[config.mk]
export PLATFORM = ihp-sg13g2
export DESIGN_NAME = sequence_player
export DESIGN_NICKNAME = d
export VERILOG_FILES = /design/src/rtl/sequence_player_pkg.sv /design/src/rtl/sequence_player_pattern_mem.sv /design/src/rtl/sequence_player.sv
export SDC_FILE = /design/constraint.sdc
export NUM_CORES = 1
export LEC_CHECK = 0
export BUFFER_PORTS_ARGS = -buffer_cell sg13g2_buf_2
export CAP_MARGIN = 15
export CORE_MARGIN = 22
export CORE_UTILIZATION = 30
export DETAILED_ROUTE_END_ITERATION = 8
export PLACE_DENSITY_LB_ADDON = 0.25
export SLEW_MARGIN = 20
export SYNTH_ARGS = -nofsm -noshare
export SYNTH_HDL_FRONTEND = slang
export SYNTH_SLANG_ARGS = --single-unit
[constraint.sdc]
create_clock -name clk -period 2.1 [get_ports clk]
set_input_delay 0.21 -clock clk [delete_from_list [all_inputs] [get_ports clk]]
set_output_delay 0.21 -clock clk [all_outputs]
set_load 0.02 [all_outputs]
[src/rtl/sequence_player_pkg.sv]
// Shared memory-game types: FSM states, the 2-bit symbol and its LED decode.
package sequence_player_pkg;

  typedef enum logic [2:0] {
    ST_IDLE,
    ST_APPEND,
    ST_SHOW_ON,
    ST_SHOW_OFF,
    ST_DONE
  } state_t;

  typedef logic [1:0] symbol_t;

  localparam int DEFAULT_ON_TICKS  = 4;
  localparam int DEFAULT_OFF_TICKS = 2;

  // Symbols 0..2 map to led[0..2]; 3 is never stored but still decodes one-hot.
  function automatic logic [2:0] led_decode(input symbol_t s);
    logic [2:0] v;
    v = 3'b001;
    case (s)
      2'd1:    v = 3'b010;
      2'd2:    v = 3'b100;
      default: v = 3'b001;
    endcase
    return v;
  endfunction

endpackage

[src/rtl/sequence_player_pattern_mem.sv]
// Pattern register file: synchronous write, two asynchronous read ports
// (one for the external checker, one for the playback FSM).
module pattern_mem
  import sequence_player_pkg::*;
#(
  parameter int DEPTH = 16,
  parameter int AW    = $clog2(DEPTH)
) (
  input  logic          clk,
  input  logic          wr_en,
  input  logic [AW-1:0] wr_addr,
  input  symbol_t       wr_data,
  input  logic [AW-1:0] rd_addr,
  output symbol_t       rd_data,
  input  logic [AW-1:0] play_addr,
  output symbol_t       play_data
);

  symbol_t words [DEPTH];

  generate
    for (genvar gi = 0; gi < DEPTH; gi++) begin : g_word
      symbol_t word_reg;
      always_ff @(posedge clk) begin
        if (wr_en && (wr_addr == AW'(gi))) begin
          word_reg <= wr_data;
        end
      end
      assign words[gi] = word_reg;
    end
  endgenerate

  assign rd_data   = words[rd_addr];
  assign play_data = words[play_addr];

endmodule

[src/rtl/sequence_player.sv]
// Memory-game sequence player: appends one random symbol per round and
// replays the whole stored pattern on three one-hot LEDs, paced by tick.
module sequence_player
  import sequence_player_pkg::*;
#(
  parameter int  MAX_LEN   = 16,
  parameter int  ON_TICKS  = DEFAULT_ON_TICKS,
  parameter int  OFF_TICKS = DEFAULT_OFF_TICKS,
  localparam int AW        = $clog2(MAX_LEN)
) (
  input  logic          clk,
  input  logic          reset,
  input  logic [1:0]    rnd_in,
  output logic          rnd_en,
  input  logic          start,
  input  logic          clear,
  input  logic          tick,
  input  logic [AW-1:0] rd_addr,
  output logic [1:0]    rd_data,
  output logic [2:0]    led,
  output logic          busy,
  output logic          done,
  output logic [AW:0]   seq_len,
  output logic          full
);

  localparam int TICK_MAX = (ON_TICKS > OFF_TICKS) ? ON_TICKS : OFF_TICKS;
  localparam int CW       = $clog2(TICK_MAX + 1);

  state_t        state_reg, state_next;
  logic [CW-1:0] tick_cnt_reg, tick_cnt_next;
  logic [AW-1:0] play_idx_reg, play_idx_next;
  logic [AW:0]   seq_len_reg, seq_len_next;
  logic [2:0]    led_reg, led_next;
  logic          rnd_en_reg;
  logic          wr_en;
  logic          full_w;
  symbol_t       wr_data, play_data, show_sym;

  assign full_w  = (seq_len_reg == (AW+1)'(MAX_LEN));
  assign wr_data = (rnd_in == 2'd3) ? 2'd0 : rnd_in;

  pattern_mem #(
    .DEPTH (MAX_LEN),
    .AW    (AW)
  ) u_mem (
    .clk       (clk),
    .wr_en     (wr_en),
    .wr_addr   (seq_len_reg[AW-1:0]),
    .wr_data   (wr_data),
    .rd_addr   (rd_addr),
    .rd_data   (rd_data),
    .play_addr (play_idx_next),
    .play_data (play_data)
  );

  always_comb begin
    state_next    = state_reg;
    tick_cnt_next = tick_cnt_reg;
    play_idx_next = play_idx_reg;
    seq_len_next  = seq_len_reg;
    wr_en         = 1'b0;
    case (state_reg)
      ST_IDLE: begin
        if (clear) begin
          seq_len_next = '0;
        end else if (start) begin
          state_next = ST_APPEND;
        end
      end
      ST_APPEND: begin
        play_idx_next = '0;
        state_next    = ST_SHOW_ON;
        if (!full_w) begin
          wr_en        = 1'b1;
          seq_len_next = seq_len_reg + (AW+1)'(1);
        end
      end
      ST_SHOW_ON: begin
        if (tick) begin
          if (tick_cnt_reg == CW'(ON_TICKS - 1)) begin
            state_next = ST_SHOW_OFF;
          end else begin
            tick_cnt_next = tick_cnt_reg + CW'(1);
          end
        end
      end
      ST_SHOW_OFF: begin
        if (tick) begin
          if (tick_cnt_reg == CW'(OFF_TICKS - 1)) begin
            if ({1'b0, play_idx_reg} == (seq_len_reg - (AW+1)'(1))) begin
              state_next = ST_DONE;
            end else begin
              play_idx_next = play_idx_reg + AW'(1);
              state_next    = ST_SHOW_ON;
            end
          end else begin
            tick_cnt_next = tick_cnt_reg + CW'(1);
          end
        end
      end
      ST_DONE: state_next = ST_IDLE;
      default: state_next = ST_IDLE;
    endcase
    // Every state is entered with a fresh tick count.
    if (state_next != state_reg) begin
      tick_cnt_next = '0;
    end
  end

  // The first symbol of a fresh pattern is written in the same cycle the LED
  // register loads it, so forward the write data past the memory.
  always_comb begin
    show_sym = play_data;
    if (wr_en && (seq_len_reg[AW-1:0] == play_idx_next)) begin
      show_sym = wr_data;
    end
    led_next = (state_next == ST_SHOW_ON) ? led_decode(show_sym) : 3'b000;
  end

  always_ff @(posedge clk) begin
    if (!reset) begin
      state_reg    <= ST_IDLE;
      tick_cnt_reg <= '0;
      play_idx_reg <= '0;
      seq_len_reg  <= '0;
      led_reg      <= 3'b000;
      rnd_en_reg   <= 1'b0;
    end else begin
      state_reg    <= state_next;
      tick_cnt_reg <= tick_cnt_next;
      play_idx_reg <= play_idx_next;
      seq_len_reg  <= seq_len_next;
      led_reg      <= led_next;
      rnd_en_reg   <= (state_next == ST_IDLE);
    end
  end

  assign led     = led_reg;
  assign rnd_en  = rnd_en_reg;
  assign busy    = (state_reg != ST_IDLE);
  assign done    = (state_reg == ST_DONE);
  assign seq_len = seq_len_reg;
  assign full    = full_w;

endmodule

# Word level (Yosys, flattened, before mapping)
# Index checks and enable logic that the tools add are counted.
[word_totals]
register_bits = 51
inputBits = 11
output_inout_bits = 14
elab_cells = 124
[classes]
addsub = 4
magnitude_cmp = 2
n_eq_ne = 35
muxes = 31
n_bitwise = 3
reduce_logical = 27
[op_table]
columns = ["operator", "count"]
rows = [
  ["3-bit 2-to-1 mux", 11],
  ["4-bit equality test (second input constant)", 8],
  ["1-bit logical AND", 17],
  ["2-bit binary-select mux with 4-bit select", 2],
  ["4-bit by 3-bit equality test with 1-bit output (second input constant)", 4],
  ["3-bit by 2-bit equality test with 1-bit output (second input constant)", 4],
  ["2-bit 2-to-1 mux", 6],
  ["4-bit 2-to-1 mux", 3],
  ["2-bit != test (second input constant)", 6],
  ["3-bit one-hot mux with 2 select lines", 2],
  ["3-bit one-hot mux with 4 select lines", 1],
  ["5-bit greater-or-equal comparator (second input constant)", 2],
  ["5-bit 2-to-1 mux", 2],
  ["4-bit NOT with 5-bit output", 2],
  ["5-bit one-hot mux with 2 select lines", 1],
  ["4-bit by 2-bit equality test with 1-bit output (second input constant)", 2],
  ["4-bit one-hot mux with 2 select lines", 1],
  ["3-bit by 1-bit equality test with 1-bit output (second input constant)", 2],
  ["3-bit zero test", 2],
  ["5-bit by 1-bit adder with 5-bit output (second input constant)", 1],
  ["4-bit by 5-bit equality test with 1-bit output", 1],
  ["5-bit equality test (second input constant)", 1],
  ["5-bit AND reduction", 1],
  ["5-bit by 1-bit subtractor with 5-bit output (second input constant)", 1],
  ["16 further kinds", 19],
]

# Longest topological paths before layout
# Gate-level depths: netlist of run 1.
[depth]
ltp_word = 13
depth_mapped = 14
depth_no_buf = 10

# By module
# From an unflattened synthesis of run 1, not the netlist that was laid out.
[unflattened]
hier_cells = 302
hier_area_um2 = 5780.5
[modules_own_cells]
columns = ["mod", "instances", "cells_each", "area_each_um2", "seq_area_each_um2"]
rows = [
  ["pattern_mem", 1, 132, 3296.6, 1567.6],
  ["sequence_player", 1, 170, 2483.8, 930.8],
]

# Least setup slack after synthesis of run 1
# Ideal clock, no wire load.
[synth_timing]
kind = "reg-to-reg"
from = "reg seq_len_reg[1], in the netlist seq_len[1]"
to = "reg led_reg[2], in the netlist led[2]"
setup_ns = 0.121
t_arrival_ns = 2.076
required_ns = 1.979
path_slack_ns = -0.097
path_stages_with_launch = 12
path_buffers = 1
synth_period_minus_slack_ns = 2.197
cell_sequence = "dfrbpq_1 -> buf_16 -> or4_1 -> a21o_1 -> a221oi_1 -> a21oi_2 -> xnor2_1 -> mux2_1 -> a221oi_1 -> or4_1 -> and4_1 -> nor2b_2"
[synth_between]
elab_chain_len = 13
word_cells_on_any_way = 25
cone_classes = "1 x add/sub; 6 x eq/ne; 15 x mux; 1 x bitwise; 2 x reduce/logical"
[synth_rtl]
columns = ["item", "line_no", "source"]
rows = [
  ["from (decl)", "sequence_player.sv:33", "logic [AW:0] seq_len_reg, seq_len_next;"],
  ["from (signal assigned)", "sequence_player.sv:133", "seq_len_reg <= seq_len_next;"],
  ["5-bit by 1-bit subtractor with 5-bit output", "sequence_player.sv:91", "if ({1'b0, play_idx_reg} == (seq_len_reg - (AW+1)'(1))) begin"],
  ["4-bit by 5-bit equality test with 1-bit output", "sequence_player.sv:91", ""],
  ["4-bit 2-to-1 mux", "sequence_player.sv:91", ""],
  ["4-bit 2-to-1 mux", "sequence_player.sv:90", "if (tick_cnt_reg == CW'(OFF_TICKS - 1)) begin"],
  ["4-bit 2-to-1 mux", "sequence_player.sv:89", "if (tick) begin"],
  ["4-bit one-hot mux with 2 select lines", "sequence_player.sv:63", "case (state_reg)"],
  ["4-bit NOT with 5-bit output (implied by the code)", "sequence_player_pattern_mem.sv:34", "assign play_data = words[play_addr];"],
  ["2-bit binary-select mux with 4-bit select", "sequence_player_pattern_mem.sv:34", ""],
  ["2-bit 2-to-1 mux (implied by the code) (2 in a row)", "sequence_player_pattern_mem.sv:34", ""],
  ["2-bit 2-to-1 mux", "sequence_player.sv:115", "if (wr_en && (seq_len_reg[AW-1:0] == play_idx_next)) begin"],
  ["2-bit equality test / 2-bit by 1-bit equality test with 1-bit output (equally long branches)", "sequence_player_pkg.sv:21", "case (s)"],
  ["3-bit one-hot mux with 2 select lines", "sequence_player_pkg.sv:21", ""],
  ["to (signal assigned)", "sequence_player.sv:134", "led_reg <= led_next;"],
  ["to (decl)", "sequence_player.sv:34", "logic [2:0] led_reg, led_next;"],
]
# Parallel ways exist; a longest one is shown, timed or not. The select of a mux whose other input is x is not followed.
# A chain may end at the register's enable or synchronous reset.

# Worst setup path after layout of run 1
[layout_timing]
from = "reg seq_len_reg[4], in the netlist seq_len[4]"
to = "reg led_reg[2], in the netlist led[2]"
# The elaborated chain is that of the path after synthesis.

==> summary.md, run 1 <==
| Metric | Value |
|---|---|
| Status | completed |
| Post-synthesis sequential area ratio | 0.4104 |
| Post-Syn Instances | 358 |
| Hold_ws | 0.2288 ns |
| Hold Path Class | primary input to flip-flop |
| Synthesized area | 6087 µm² |
| Worst r2r src | seq_len[4]$_SDFFE_PN0P_ |
| Core area | 19,870 µm² |
| Cell Chain, Critical Path | buf_1, or2_2, a21o_1, a221oi_1, a21oi_2, xnor2_1, buf_8, mux2_2, a221oi_1, or4_1, and4_1, nor2b_2 |
| Avg WL per Cell | 26.73 µm |
| Final Critical Period | 2.021 ns |
| Worst slew margin | 0.8554 |
| Synthesis-to-finish area growth | 14.81% |
| Total global routing overflow | 0 |
| Crit path DAT | 2.08 ns |
| VDD IR-drop max | 2683 µV |
| Largest net degree at the start of global routing | 9 |
| Tcrit/Tclk final | 0.9624 |
| Clock latency on the worst-skew pair | 0.18 ns |
| Worst-margin pin slew | 0.3626 ns |
| Total GRT Usage | 0.04985 |
| First-pass GRT wire length | 19.22 mm |
| Critical Path RT | 2.16 ns |
| Worst R2R End | led[2]$_SDFF_PN0_ |
| CTS tree | done |
| Worst path most repeated cell | a221oi_1 |
| Slew Limit Fails | 0 |
| Startpoint Class | flip-flop |
| DRT Pass-1 Iters | 4 |
| Top post-synthesis cells by area | dfrbpq_1 41%, mux2_1 12%, mux4_1 6.3%, nor2_1 4.3%, nand2_1 3.2% |
| Clk buf depth | 2 |
| Drt first-iter violations | 187 |
| Worst R2R Setup Slack | 0.08 ns |
| H-tree depth | 3 |
| Vias in the first global route | 2,855 |
| Pins over their fanout limit | 0 |
| Final WL | 12.38 mm |
| Count of different cell masters after synthesis | 36 |
| Crit path capture | led[2]$_SDFF_PN0_ |
| Die ar. | 34,760 µm² |
| Final setup fails | 0 |
| Reg clk slew, reported paths | 0.03 ns |
| Post-Syn Area per Cell | 17.00 µm² |
| PwrDens | 303.4 nW/µm² |
| Root Driver | buf_8 |
| Worst Clk Skew | 0.003708 ns |
| R2R depth | 12 |
| Main flop type after synthesis | dfrbpq_1 |
| Worst Path Class, Setup | flip-flop to flip-flop |
| Via count | 2,773 |
| Die Height | 186.4 µm |
| Post-route ant nets | 0 |
| Hpwl dp | 9.840 mm |
| Dominant cell type by area after synthesis | dfrbpq_1 |
| Endpoints failing hold | 0 |
| Diode count | 0 |
| TritonCTS sink count | 51 |
| Initial Util | 0.3063 |
| Max reg flops | 32 |
| Placed insts | 437 |
| Top cell type's share of synthesized area | 0.4104 |
| Synthesis-stage register bit count | 51 |
| Routed vias/inst | 5.989 |
| Layout cell share with drive strength beyond 1 | 0.1188 |
| P_leak | 0.8328 µW |
| Warnings from Yosys | 1 |
| CTS Buf Count | 9 |
| Worst path max stage delay | 0.22 ns |
| Fin util | 0.3517 |
| Die width | 186.4 µm |
| FP Rows | 37 |
| Port bufs | 24 |
| Top Ports | 25 |
| Taps Inserted | 0 |
| CP endpoint kind | flip-flop |
| Fin nets | 469 |
| Total of max-cap violations | 0 |
| CP Launch Point | seq_len[4]$_SDFFE_PN0P_ |
| Post-Layout Cell Count | 463 |
| Drt drc | 0 |
| CP max-delay cell | a221oi_1 |
| F_max | 494.8 MHz |
| Gp weighted congestion | 0.4601 |
| Critical-path maximum fanout | 5 |
| Initial antenna violation count | 0 |
[synth_stat cells (6+ instances only)]
cell type   n
a21o_1      7
a21oi_1    17
a221oi_1    9
and2_1     17
and3_1      8
buf_1      17
buf_4       6
dfrbpq_1   51
inv_1      15
mux2_1     39
mux4_1     10
nand2_1    27
nand2b_1   10
nand3_1     7
nand4_1     8
nor2_1     36
nor2b_1    11
nor3_1      9
o21ai_1     9
[worst max-delay path: cells and delay by family, from the launching register on]
family / cells / cell delay [ns]
compound gates: 4 / 0.64
xor+xnor: 1 / 0.14
buf+inv: 2 / 0.21
flops: 1 / 0.20
mux: 1 / 0.18
simple gates: 4 / 0.54
[cell families after synthesis]
| family | after synthesis | share of synthesized area |
|---|---|---|
| AND/OR/NAND/NOR | 154 | 0.2295 |
| AO/OA/AOI/OAI | 48 | 0.08732 |
| multiplexers | 52 | 0.1887 |
| buffers and inverters | 43 | 0.06140 |
| flip-flops | 51 | 0.4104 |
| XOR/XNOR | 9 | 0.02146 |
| other | 1 | 0.001192 |
[worst min path at each step]
| stage | start | to | cells past startpoint |
|---|---|---|---|
| floorplan | tick_cnt_reg[0]$_SDFFE_PP0P_ | tick_cnt_reg[0]$_SDFFE_PP0P_ | 2 |
| global placement | tick_cnt_reg[0]$_SDFFE_PP0P_ | tick_cnt_reg[0]$_SDFFE_PP0P_ | 2 |
| detailed placement | tick_cnt_reg[0]$_SDFFE_PP0P_ | tick_cnt_reg[0]$_SDFFE_PP0P_ | 2 |
| CTS | tick | tick_cnt_reg[0]$_SDFFE_PP0P_ | 3 |
| finish | tick | tick_cnt_reg[0]$_SDFFE_PP0P_ | 3 |
| global route | tick | tick_cnt_reg[0]$_SDFFE_PP0P_ | 3 |
[metal layers]
layer | GRT usage | wire length [µm]
Metal5 | 0 | 0
Metal3 | 0.07780 | 5303
Metal4 | 0 | 298
Metal2 | 0.1273 | 6773
[placed cells by master, fill, tap and decap left out, drive strengths merged]
cell type  Yosys  final
mux2          42     42
a221oi         9      9
mux4          10     10
o21ai          9      9
inv           15     20
or3            1      1
buf           28     78
dfrbpq        51     51
xor2           4      4
and3           8      8
nand3          7      7
a21o           7      7
and4           2      2
nor3           9      9
nor2b         12     12
or4            3      3
nand2b        10     10
a22oi          3      3
nand3b         5      5
nor4           3      3
a21oi         20     20
and2          17     17
nand4          8      8
nor2          36     36
or2            6      6
tiehi          1     51
nand2         27     27
xnor2          5      5
[cell type report]
class | count | area [µm²]
tie cells | 51 | 370.1
inverters | 15 | 81.65
multi-input cells | 263 | 3224
fillers | 1287 | 12880
clock inverters | 5 | 27.22
flip-flops and latches | 51 | 2504
repair buffers | 67 | 555.2
clock buffers | 11 | 226.8
[metrics by stage]
stage / cell area, µm² / power [µW] / setup TNS (ns) / setup slack (ns)
final: 6989 / 2121 / 0 / 0.07906
after global routing: 6989 / 2192 / -0.01908 / -0.01871
after CTS: 6909 / 2137 / 0 / 0.03808
after detailed placement: 6624 / 1545 / -0.02107 / -0.02107
after global placement: 6624 / 1545 / 0 / 0.02782
after floorplan: 6465 / 1497 / -0.02354 / -0.02354
[timing repair]
item | in CTS | in global routing
setup buffers | 2 | 8
gates resized for setup | 0 | 5
pin swaps | 1 | 12
hold buffers | 0 | 0
endpoints found under the setup margin | 1 | 3
[power breakdown]
group | internal, µW | switching, µW
Combinational | 80.4 | 82.8
Clock | 334 | 252
Sequential | 1350 | 20.1
Total | 1760 | 355
Note: power is estimated with default switching activity, not from simulation.
==> inputs of run 2 (changes only) <==
Clock period 2.1 ns to 2.2 ns, I/O delays scaled along.
==> summary.md, run 2 (synthesis results as in run 1) <==
| Metric | Value |
|---|---|
| Die Height | 186.4 µm (unchanged) |
| Final worst slack | 0.1525 ns (was 0.07906 ns) |
| Layout cell share with drive strength beyond 1 | 0.1027 (was 0.1188) |
| Total GRT Usage | 0.04974 (was 0.04985) |
| Worst-margin pin slew | 0.3640 ns (was 0.3626 ns) |
| Drt first-iter violations | 192 (was 187) |
| Avg WL per Cell | 26.97 µm (was 26.73 µm) |
| Worst Clk Skew | 0.002363 ns (was 0.003708 ns) |
| Critical-path maximum fanout | 7 (was 5) |
| Area of the multi-input gates | 3210 µm² (was 3224 µm²) |
| Routed vias/inst | 5.973 (was 5.989) |
| Taps Inserted | 0 (unchanged) |
| Final total power | 2005 µW (was 2121 µW) |
| Startpoint Class | flip-flop (unchanged) |
| Gp weighted congestion | 0.4650 (was 0.4601) |
| Drt drc | 0 (unchanged) |
| PwrDens | 293.2 nW/µm² (was 303.4 nW/µm²) |
| Wire length on Metal4 | 300 µm (was 298 µm) |
| CP max-delay cell | dfrbpq_1 (was a221oi_1) |
| Clock latency on the worst-skew pair | 0.18 ns (about the same) |
| First-pass GRT wire length | 19.09 mm (was 19.22 mm) |
| Fin nets | 456 (was 469) |
| Placed insts | 430 (was 437) |
| Root Driver | buf_8 (unchanged) |
| Worst path max stage delay | 0.21 ns (was 0.22 ns) |
| DRT Pass-1 Iters | 4 (unchanged) |
| Fill cells | 1,319 (was 1,287) |
| Slew Limit Fails | 0 (unchanged) |
| Initial Util | 0.3063 (unchanged) |
| Worst Path Class, Setup | flip-flop to flip-flop (unchanged) |
| Synthesis-to-finish area growth | 12.37% (was 14.81%) |
| Top Metal Used | Metal4 (unchanged) |
| Port bufs | 24 (unchanged) |
| Reg clk slew, reported paths | 0.03 ns (about the same) |
| Final WL | 12.08 mm (was 12.38 mm) |
| Via count | 2,676 (was 2,773) |
| TritonCTS sink count | 51 (unchanged) |
| Crit path DAT | 2.10 ns (was 2.08 ns) |
| VDD IR-drop max | 2475 µV (was 2683 µV) |
| Post-Place Worst Slack | 0.1029 ns (was -0.02107 ns) |
| Setup TNS | 0 ns (unchanged) |
| Pins over their fanout limit | 0 (unchanged) |
| P_leak | 0.8354 µW (was 0.8328 µW) |
| Worst slew margin | 0.8548 (was 0.8554) |
| Max reg flops | 32 (unchanged) |
| Die width | 186.4 µm (unchanged) |
| Status | completed (unchanged) |
| FP Rows | 37 (unchanged) |
| Post-Layout Cell Count | 448 (was 463) |
| Top Ports | 25 (unchanged) |
| Initial antenna violation count | 0 (unchanged) |
| Largest net degree at the start of global routing | 9 (unchanged) |
| Flip-flop and latch area | 2498 µm² (was 2504 µm²) |
| Vias in the first global route | 2,807 (was 2,855) |
| Total global routing overflow | 0 (unchanged) |
| Total of max-cap violations | 0 (unchanged) |
| Hold Path Class | primary input to flip-flop (unchanged) |
| Most frequent cells in the layout | 51 x dfrbpq_1, 51 x tiehi, 38 x mux2_1, 36 x nor2_1 (was 51 x tiehi, 48 x dfrbpq_1, 39 x buf_1, 38 x mux2_1, 36 x nor2_1) |
| Tcrit/Tclk final | 0.9307 (was 0.9624) |
| WL Metal2 | 6.483 mm (was 6.773 mm) |
| H-tree depth | 3 (unchanged) |
| Cell Chain, Critical Path | buf_2, nor3_1, xnor2_1, a21o_1, a21oi_2, xnor2_1, buf_2, mux2_1, a221oi_1, or4_1, and4_1, nor2b_2 (was buf_1, or2_2, a21o_1, a221oi_1, a21oi_2, xnor2_1, buf_8, mux2_2, a221oi_1, or4_1, and4_1, nor2b_2) |
| CP endpoint kind | flip-flop (unchanged) |
| Hpwl dp | 9.844 mm (was 9.840 mm) |
| Final setup fails | 0 (unchanged) |
| Endpoints failing hold | 0 (unchanged) |
| Post-route ant nets | 0 (unchanged) |
| F_max | 488.4 MHz (was 494.8 MHz) |
| Metal3 Routed Length | 5.299 mm (was 5.303 mm) |
| CTS tree | done (unchanged) |
| Final Critical Period | 2.048 ns (was 2.021 ns) |
| Critical Path RT | 2.26 ns (was 2.16 ns) |
| Die ar. | 34,760 µm² (unchanged) |
| Diode count | 0 (unchanged) |
| CTS Buf Count | 9 (unchanged) |
| Clk buf depth | 2 (unchanged) |
| Core area | 19,870 µm² (unchanged) |
## run 2: cell count changes in the layout (fill, tap and decap cells not counted)
cell      change
buf_1        -12
dfrbpq_1      +3
dfrbpq_2      -3
buf_2         -2
and3_1        +1
and3_2        -1
buf_8         -1
nor2b_1       +1
nor2b_2       -1
nor4_1        +1
nor4_2        -1
## run 2: layout make-up
type	instances	share of cell area
tie cells	51	0.05411
inverters	15	0.01194
clock buffers	9	0.03103
flip-flops and latches	51	0.3653
multi-input cells	263	0.4692
clock inverters	5	0.003979
repair buffers	54	0.06446
## run 2: power by group
group | internal, µW | switching (µW)
Combinational | 75.6 | 77.1
Clock | 308 | 235
Sequential | 1290 | 19.8
Total | 1670 | 332
## run 2: metrics by stage
stage                     hold WS [ns]  utilization  area [µm²]
after global placement          0.2757       0.3304        6566
after CTS                       0.2183       0.3425        6806
final                           0.2313       0.3442        6840
after detailed placement        0.2760       0.3304        6566
after floorplan                 0.2634            -        6450
after global routing            0.2197       0.3442        6840
## run 2: worst paths after layout
kind / start / endpoint / slack, ns / cells past startpoint
setup / recovery: seq_len[1]$_SDFFE_PN0P_ / led[2]$_SDFF_PN0_ / 0.15 / 12
hold / removal: tick / tick_cnt_reg[0]$_SDFFE_PP0P_ / 0.23 / 3
setup reg to reg: seq_len[1]$_SDFFE_PN0P_ / led[2]$_SDFF_PN0_ / 0.15 / 12
hold reg to reg: tick_cnt_reg[0]$_SDFFE_PP0P_ / tick_cnt_reg[0]$_SDFFE_PP0P_ / 0.28 / 2
## run 2: metal layers
layer | track usage | vias up
Metal2 | 0.1284 | 1206
Metal5 | 0 | -
Metal1 | - | 1429
Metal3 | 0.07659 | 41
Metal4 | 0 | 0
## run 2: worst max-delay path, delay by kind of cell (launching register included)
kind	cells	cell delay [ns]
AND/OR/NAND/NOR	4	0.54
AO/OA/AOI/OAI	3	0.49
XOR/XNOR	2	0.28
flip-flops	1	0.21
multiplexers	1	0.17
buffers and inverters	2	0.24
## run 2: repair_timing
item	4_1_cts	5_1_grt
gates resized for setup	0	1
endpoints found under the setup margin	0	3
endpoints found under the hold margin	0	0
hold buffers	0	0
setup buffers	0	4
==> inputs of run 3 (changes only) <==
Settings changed: ABC_AREA set to 1.
==> summary.md, run 3 <==
| Metric | Value |
|---|---|
| Top-count cell post-synth | nand2_1 (was dfrbpq_1) |
| TritonCTS sink count | 51 (unchanged) |
| Fin nets | 562 (was 456) |
| Clock latency on the worst-skew pair | 0.24 ns (was 0.18 ns) |
| Die ar. | 33,000 µm² (was 34,760 µm²) |
| Worst R2R End | led[0]$_SDFF_PN0_ (was led[2]$_SDFF_PN0_) |
| Hold Path Class | primary input to flip-flop (unchanged) |
| CP endpoint kind | flip-flop (unchanged) |
| Routed vias/inst | 5.394 (was 5.973) |
| Critical Path RT | 2.32 ns (was 2.26 ns) |
| Pins over their fanout limit | 0 (unchanged) |
| Clock share of power | 0.212 (was 0.271) |
| DRT Pass-1 Iters | 4 (unchanged) |
| Final WL | 11.77 mm (was 12.08 mm) |
| Total global routing overflow | 0 (unchanged) |
| Drt drc | 0 (unchanged) |
| FP Rows | 36 (was 37) |
| Post-Layout Cell Count | 554 (was 448) |
| Via count | 2,988 (was 2,676) |
| CTS Buf Count | 9 (unchanged) |
| Die width | 181.7 µm (was 186.4 µm) |
| Core area | 18,680 µm² (was 19,870 µm²) |
| Cell Int Power | 1426 µW (was 1673 µW) |
| Vias in the first global route | 2,958 (was 2,807) |
| Post-route ant nets | 0 (unchanged) |
| Most frequent cells in the layout | 102 x nand2_1, 63 x inv_1, 51 x tiehi, 48 x dfrbpq_1, 43 x nor2_1 (was 51 x dfrbpq_1, 51 x tiehi, 38 x mux2_1, 36 x nor2_1) |
| PwrDens | 265.3 nW/µm² (was 293.2 nW/µm²) |
| Top Ports | 25 (unchanged) |
| Fill cells | 1,258 (was 1,319) |
| Gate power share | 0.090 (was 0.076) |
| Worst Clk Skew | 0.01036 ns (was 0.002363 ns) |
| Hpwl dp | 9.560 mm (was 9.844 mm) |
| Top cell type's share of synthesized area | 0.4395 (was 0.4104) |
| Worst slew margin | 0.8648 (was 0.8548) |
| P_leak | 0.7708 µW (was 0.8354 µW) |
| Count of different cell masters after synthesis | 28 (was 36) |
| Startpoint Class | flip-flop (unchanged) |
| R2R depth | 21 (was 12) |
| Final Critical Period | 2.023 ns (was 2.048 ns) |
| Synthesis-to-finish area growth | 16.15% (was 12.37%) |
| Slew Limit Fails | 0 (unchanged) |
| Total of max-cap violations | 0 (unchanged) |
| Hold buffers post-CTS | 0 (unchanged) |
| Final setup fails | 0 (unchanged) |
| First-pass GRT wire length | 18.94 mm (was 19.09 mm) |
| Area of the multi-input gates | 2800 µm² (was 3210 µm²) |
| Worst R2R Setup Slack | 0.18 ns (was 0.15 ns) |
| Sequential Power Share | 0.699 (was 0.653) |
| Gp weighted congestion | 0.4910 (was 0.4650) |
| Initial Util | 0.3043 (was 0.3063) |
| Crit path capture | led[0]$_SDFF_PN0_ (was led[2]$_SDFF_PN0_) |
| Reg clk slew, reported paths | 0.05 ns (was 0.03 ns) |
| Root Driver | buf_4 (was buf_8) |
| Drt first-iter violations | 121 (was 192) |
| Top cells by count, synth | 103 x nand2_1, 58 x inv_1, 51 x dfrbpq_1 (was 51 x dfrbpq_1, 39 x mux2_1, 36 x nor2_1) |
| DP Area | 6350 µm² (was 6566 µm²) |
| Dominant cell type by area after synthesis | dfrbpq_1 (unchanged) |
| Hold_ws | 0.1755 ns (was 0.2313 ns) |
| Worst Path Class, Setup | flip-flop to flip-flop (unchanged) |
| Post-synthesis sequential area ratio | 0.4395 (was 0.4104) |
| Tcrit/Tclk final | 0.9194 (was 0.9307) |
| Final total power | 1752 µW (was 2005 µW) |
| Max reg flops | 32 (unchanged) |
| Top post-synthesis cells by area | dfrbpq_1 44%, nand2_1 13%, o21ai_1 6.4%, a21oi_1 5.9%, nand3_1 5.7% (was dfrbpq_1 41%, mux2_1 12%, mux4_1 6.3%, nor2_1 4.3%, nand2_1 3.2%) |
| Worst-margin pin slew | 0.3391 ns (was 0.3640 ns) |
| Clk buf depth | 2 (unchanged) |
| F_max | 494.4 MHz (was 488.4 MHz) |
| Synthesis-stage register bit count | 51 (unchanged) |
| Post-Syn Area per Cell | 12.80 µm² (was 17.00 µm²) |
| Diode count | 0 (unchanged) |
| Die Height | 181.7 µm (was 186.4 µm) |
| Most common cell after layout, fill and taps aside | nand2_1 |
| CP Launch Point | seq_len[1]$_SDFFE_PN0P_ (unchanged) |
| Port bufs | 24 (unchanged) |
| Crit path DAT | 2.14 ns (was 2.10 ns) |
| Status | completed (unchanged) |
| Flip-flop and latch area | 2504 µm² (was 2498 µm²) |
| Total GRT Usage | 0.05035 (was 0.04974) |
| Synthesized area | 5685 µm² (was 6087 µm²) |
| Placed insts | 531 (was 430) |
| Endpoints failing hold | 0 (unchanged) |
| Initial antenna violation count | 0 (unchanged) |
| Worst r2r src | seq_len[1]$_SDFFE_PN0P_ (unchanged) |
| Taps Inserted | 0 (unchanged) |
| Design area | 6603 µm² (was 6840 µm²) |
| H-tree depth | 3 (unchanged) |
| VDD IR-drop max | 2888 µV (was 2475 µV) |
| Switch share | 0.1852 (was 0.1653) |
| Post-Syn Instances | 444 (was 358) |
| Net Switching | 324.3 µW (was 331.5 µW) |
| Warnings from Yosys | 1 (unchanged) |
| Avg WL per Cell | 21.25 µm (was 26.97 µm) |
| Layout cell share with drive strength beyond 1 | 0.1137 (was 0.1027) |
| Critical-path maximum fanout | 8 (was 7) |
| CTS tree | done (unchanged) |
| Largest net degree at the start of global routing | 9 (unchanged) |
| Main flop type after synthesis | dfrbpq_1 (unchanged) |
run 3: cell types whose count changed after synthesis, moves of 20 or more:
cell	before	now
a21oi_1	17	37
inv_1	15	58
mux2_1	39	0
nand2_1	27	103
nand3_1	7	36
o21ai_1	9	40
run 3: cells by family after synthesis:
group | count (synthesis) | synth area share
flip-flops | 51 | 0.4395
XOR/XNOR | 8 | 0.02043
AND/OR/NAND/NOR | 238 | 0.3431
AO/OA/AOI/OAI | 79 | 0.1270
other | 1 | 0.001277
buffers and inverters | 67 | 0.06862
run 3: what timing repair did:
action	4_1_cts	5_1_grt
resized for setup	0	9
setup endpoints to repair	0	4
setup buffers	0	9
run 3: worst max-delay path: stages (launching register included):
cell      delay, ns
dfrbpq_2       0.23
nor2_2         0.14
nand2_2        0.08
nand2_1        0.05
nand2_2        0.06
nand2_1        0.04
nand2_1        0.06
nor2b_2        0.07
nand2_2        0.07
nand4_1        0.09
buf_1          0.11
a21oi_1        0.06
nand2_1        0.06
buf_4          0.13
buf_1          0.10
nand2b_1       0.08
nand3_1        0.04
nand3_1        0.09
a21oi_1        0.12
a21oi_1        0.09
nand2_1        0.05
nor2b_1        0.09
run 3: layer usage:
metal / part of all wire / vias to the layer above / routed length (µm) / GRT usage
Metal1: - / 1627 / - / -
Metal4: 0.039 / 3 / 463 / 0.001226
Metal2: 0.52 / 1301 / 6163 / 0.1276
Metal3: 0.44 / 57 / 5124 / 0.07840
Metal5: 0.0016 / - / 19 / 0
run 3: through the flow:
stage / TNS (ns) / setup WS, ns / utilization
6_report: 0 / 0.1773 / 0.3534
5_1_grt: -0.01808 / -0.01808 / 0.3534
2_1_floorplan: 0 / 0.3133 / -
3_3_place_gp: 0 / 0.09258 / 0.3399
3_5_place_dp: 0 / 0.08537 / 0.3399
4_1_cts: 0 / 0.05828 / 0.3484
run 3: worst min path at each step:
stage	startpoint	to	slack, ns	cells past startpoint
floorplan	u_mem.g_word[10].word_reg[0]$_DFFE_PP_	u_mem.g_word[10].word_reg[0]$_DFFE_PP_	0.27	2
global placement	u_mem.g_word[14].word_reg[1]$_DFFE_PP_	u_mem.g_word[14].word_reg[1]$_DFFE_PP_	0.28	2
detailed placement	u_mem.g_word[14].word_reg[1]$_DFFE_PP_	u_mem.g_word[14].word_reg[1]$_DFFE_PP_	0.28	2
CTS	reset	state_reg[2]$_SDFF_PN0_	0.15	3
global route	reset	state_reg[2]$_SDFF_PN0_	0.14	3
finish	reset	state_reg[2]$_SDFF_PN0_	0.18	3
run 3: power groups by stage:
stage	logic (µW)	clock network [µW]	registers [µW]
6_report	157	370	1220
5_1_grt	180	426	1220
4_1_cts	156	389	1220
3_5_place_dp	155	0	1240
3_3_place_gp	155	0	1240
2_1_floorplan	109	0	1240
run 3: area by class of cell:
class                      instances  share of cell area
timing repair buffer              53             0.06678
inverter                          60             0.05001
clock buffer                       9             0.01979
sequential                        51              0.3792
tie                               51             0.05606
multi-input combinational        325              0.4240
clock inverter                     5            0.004122
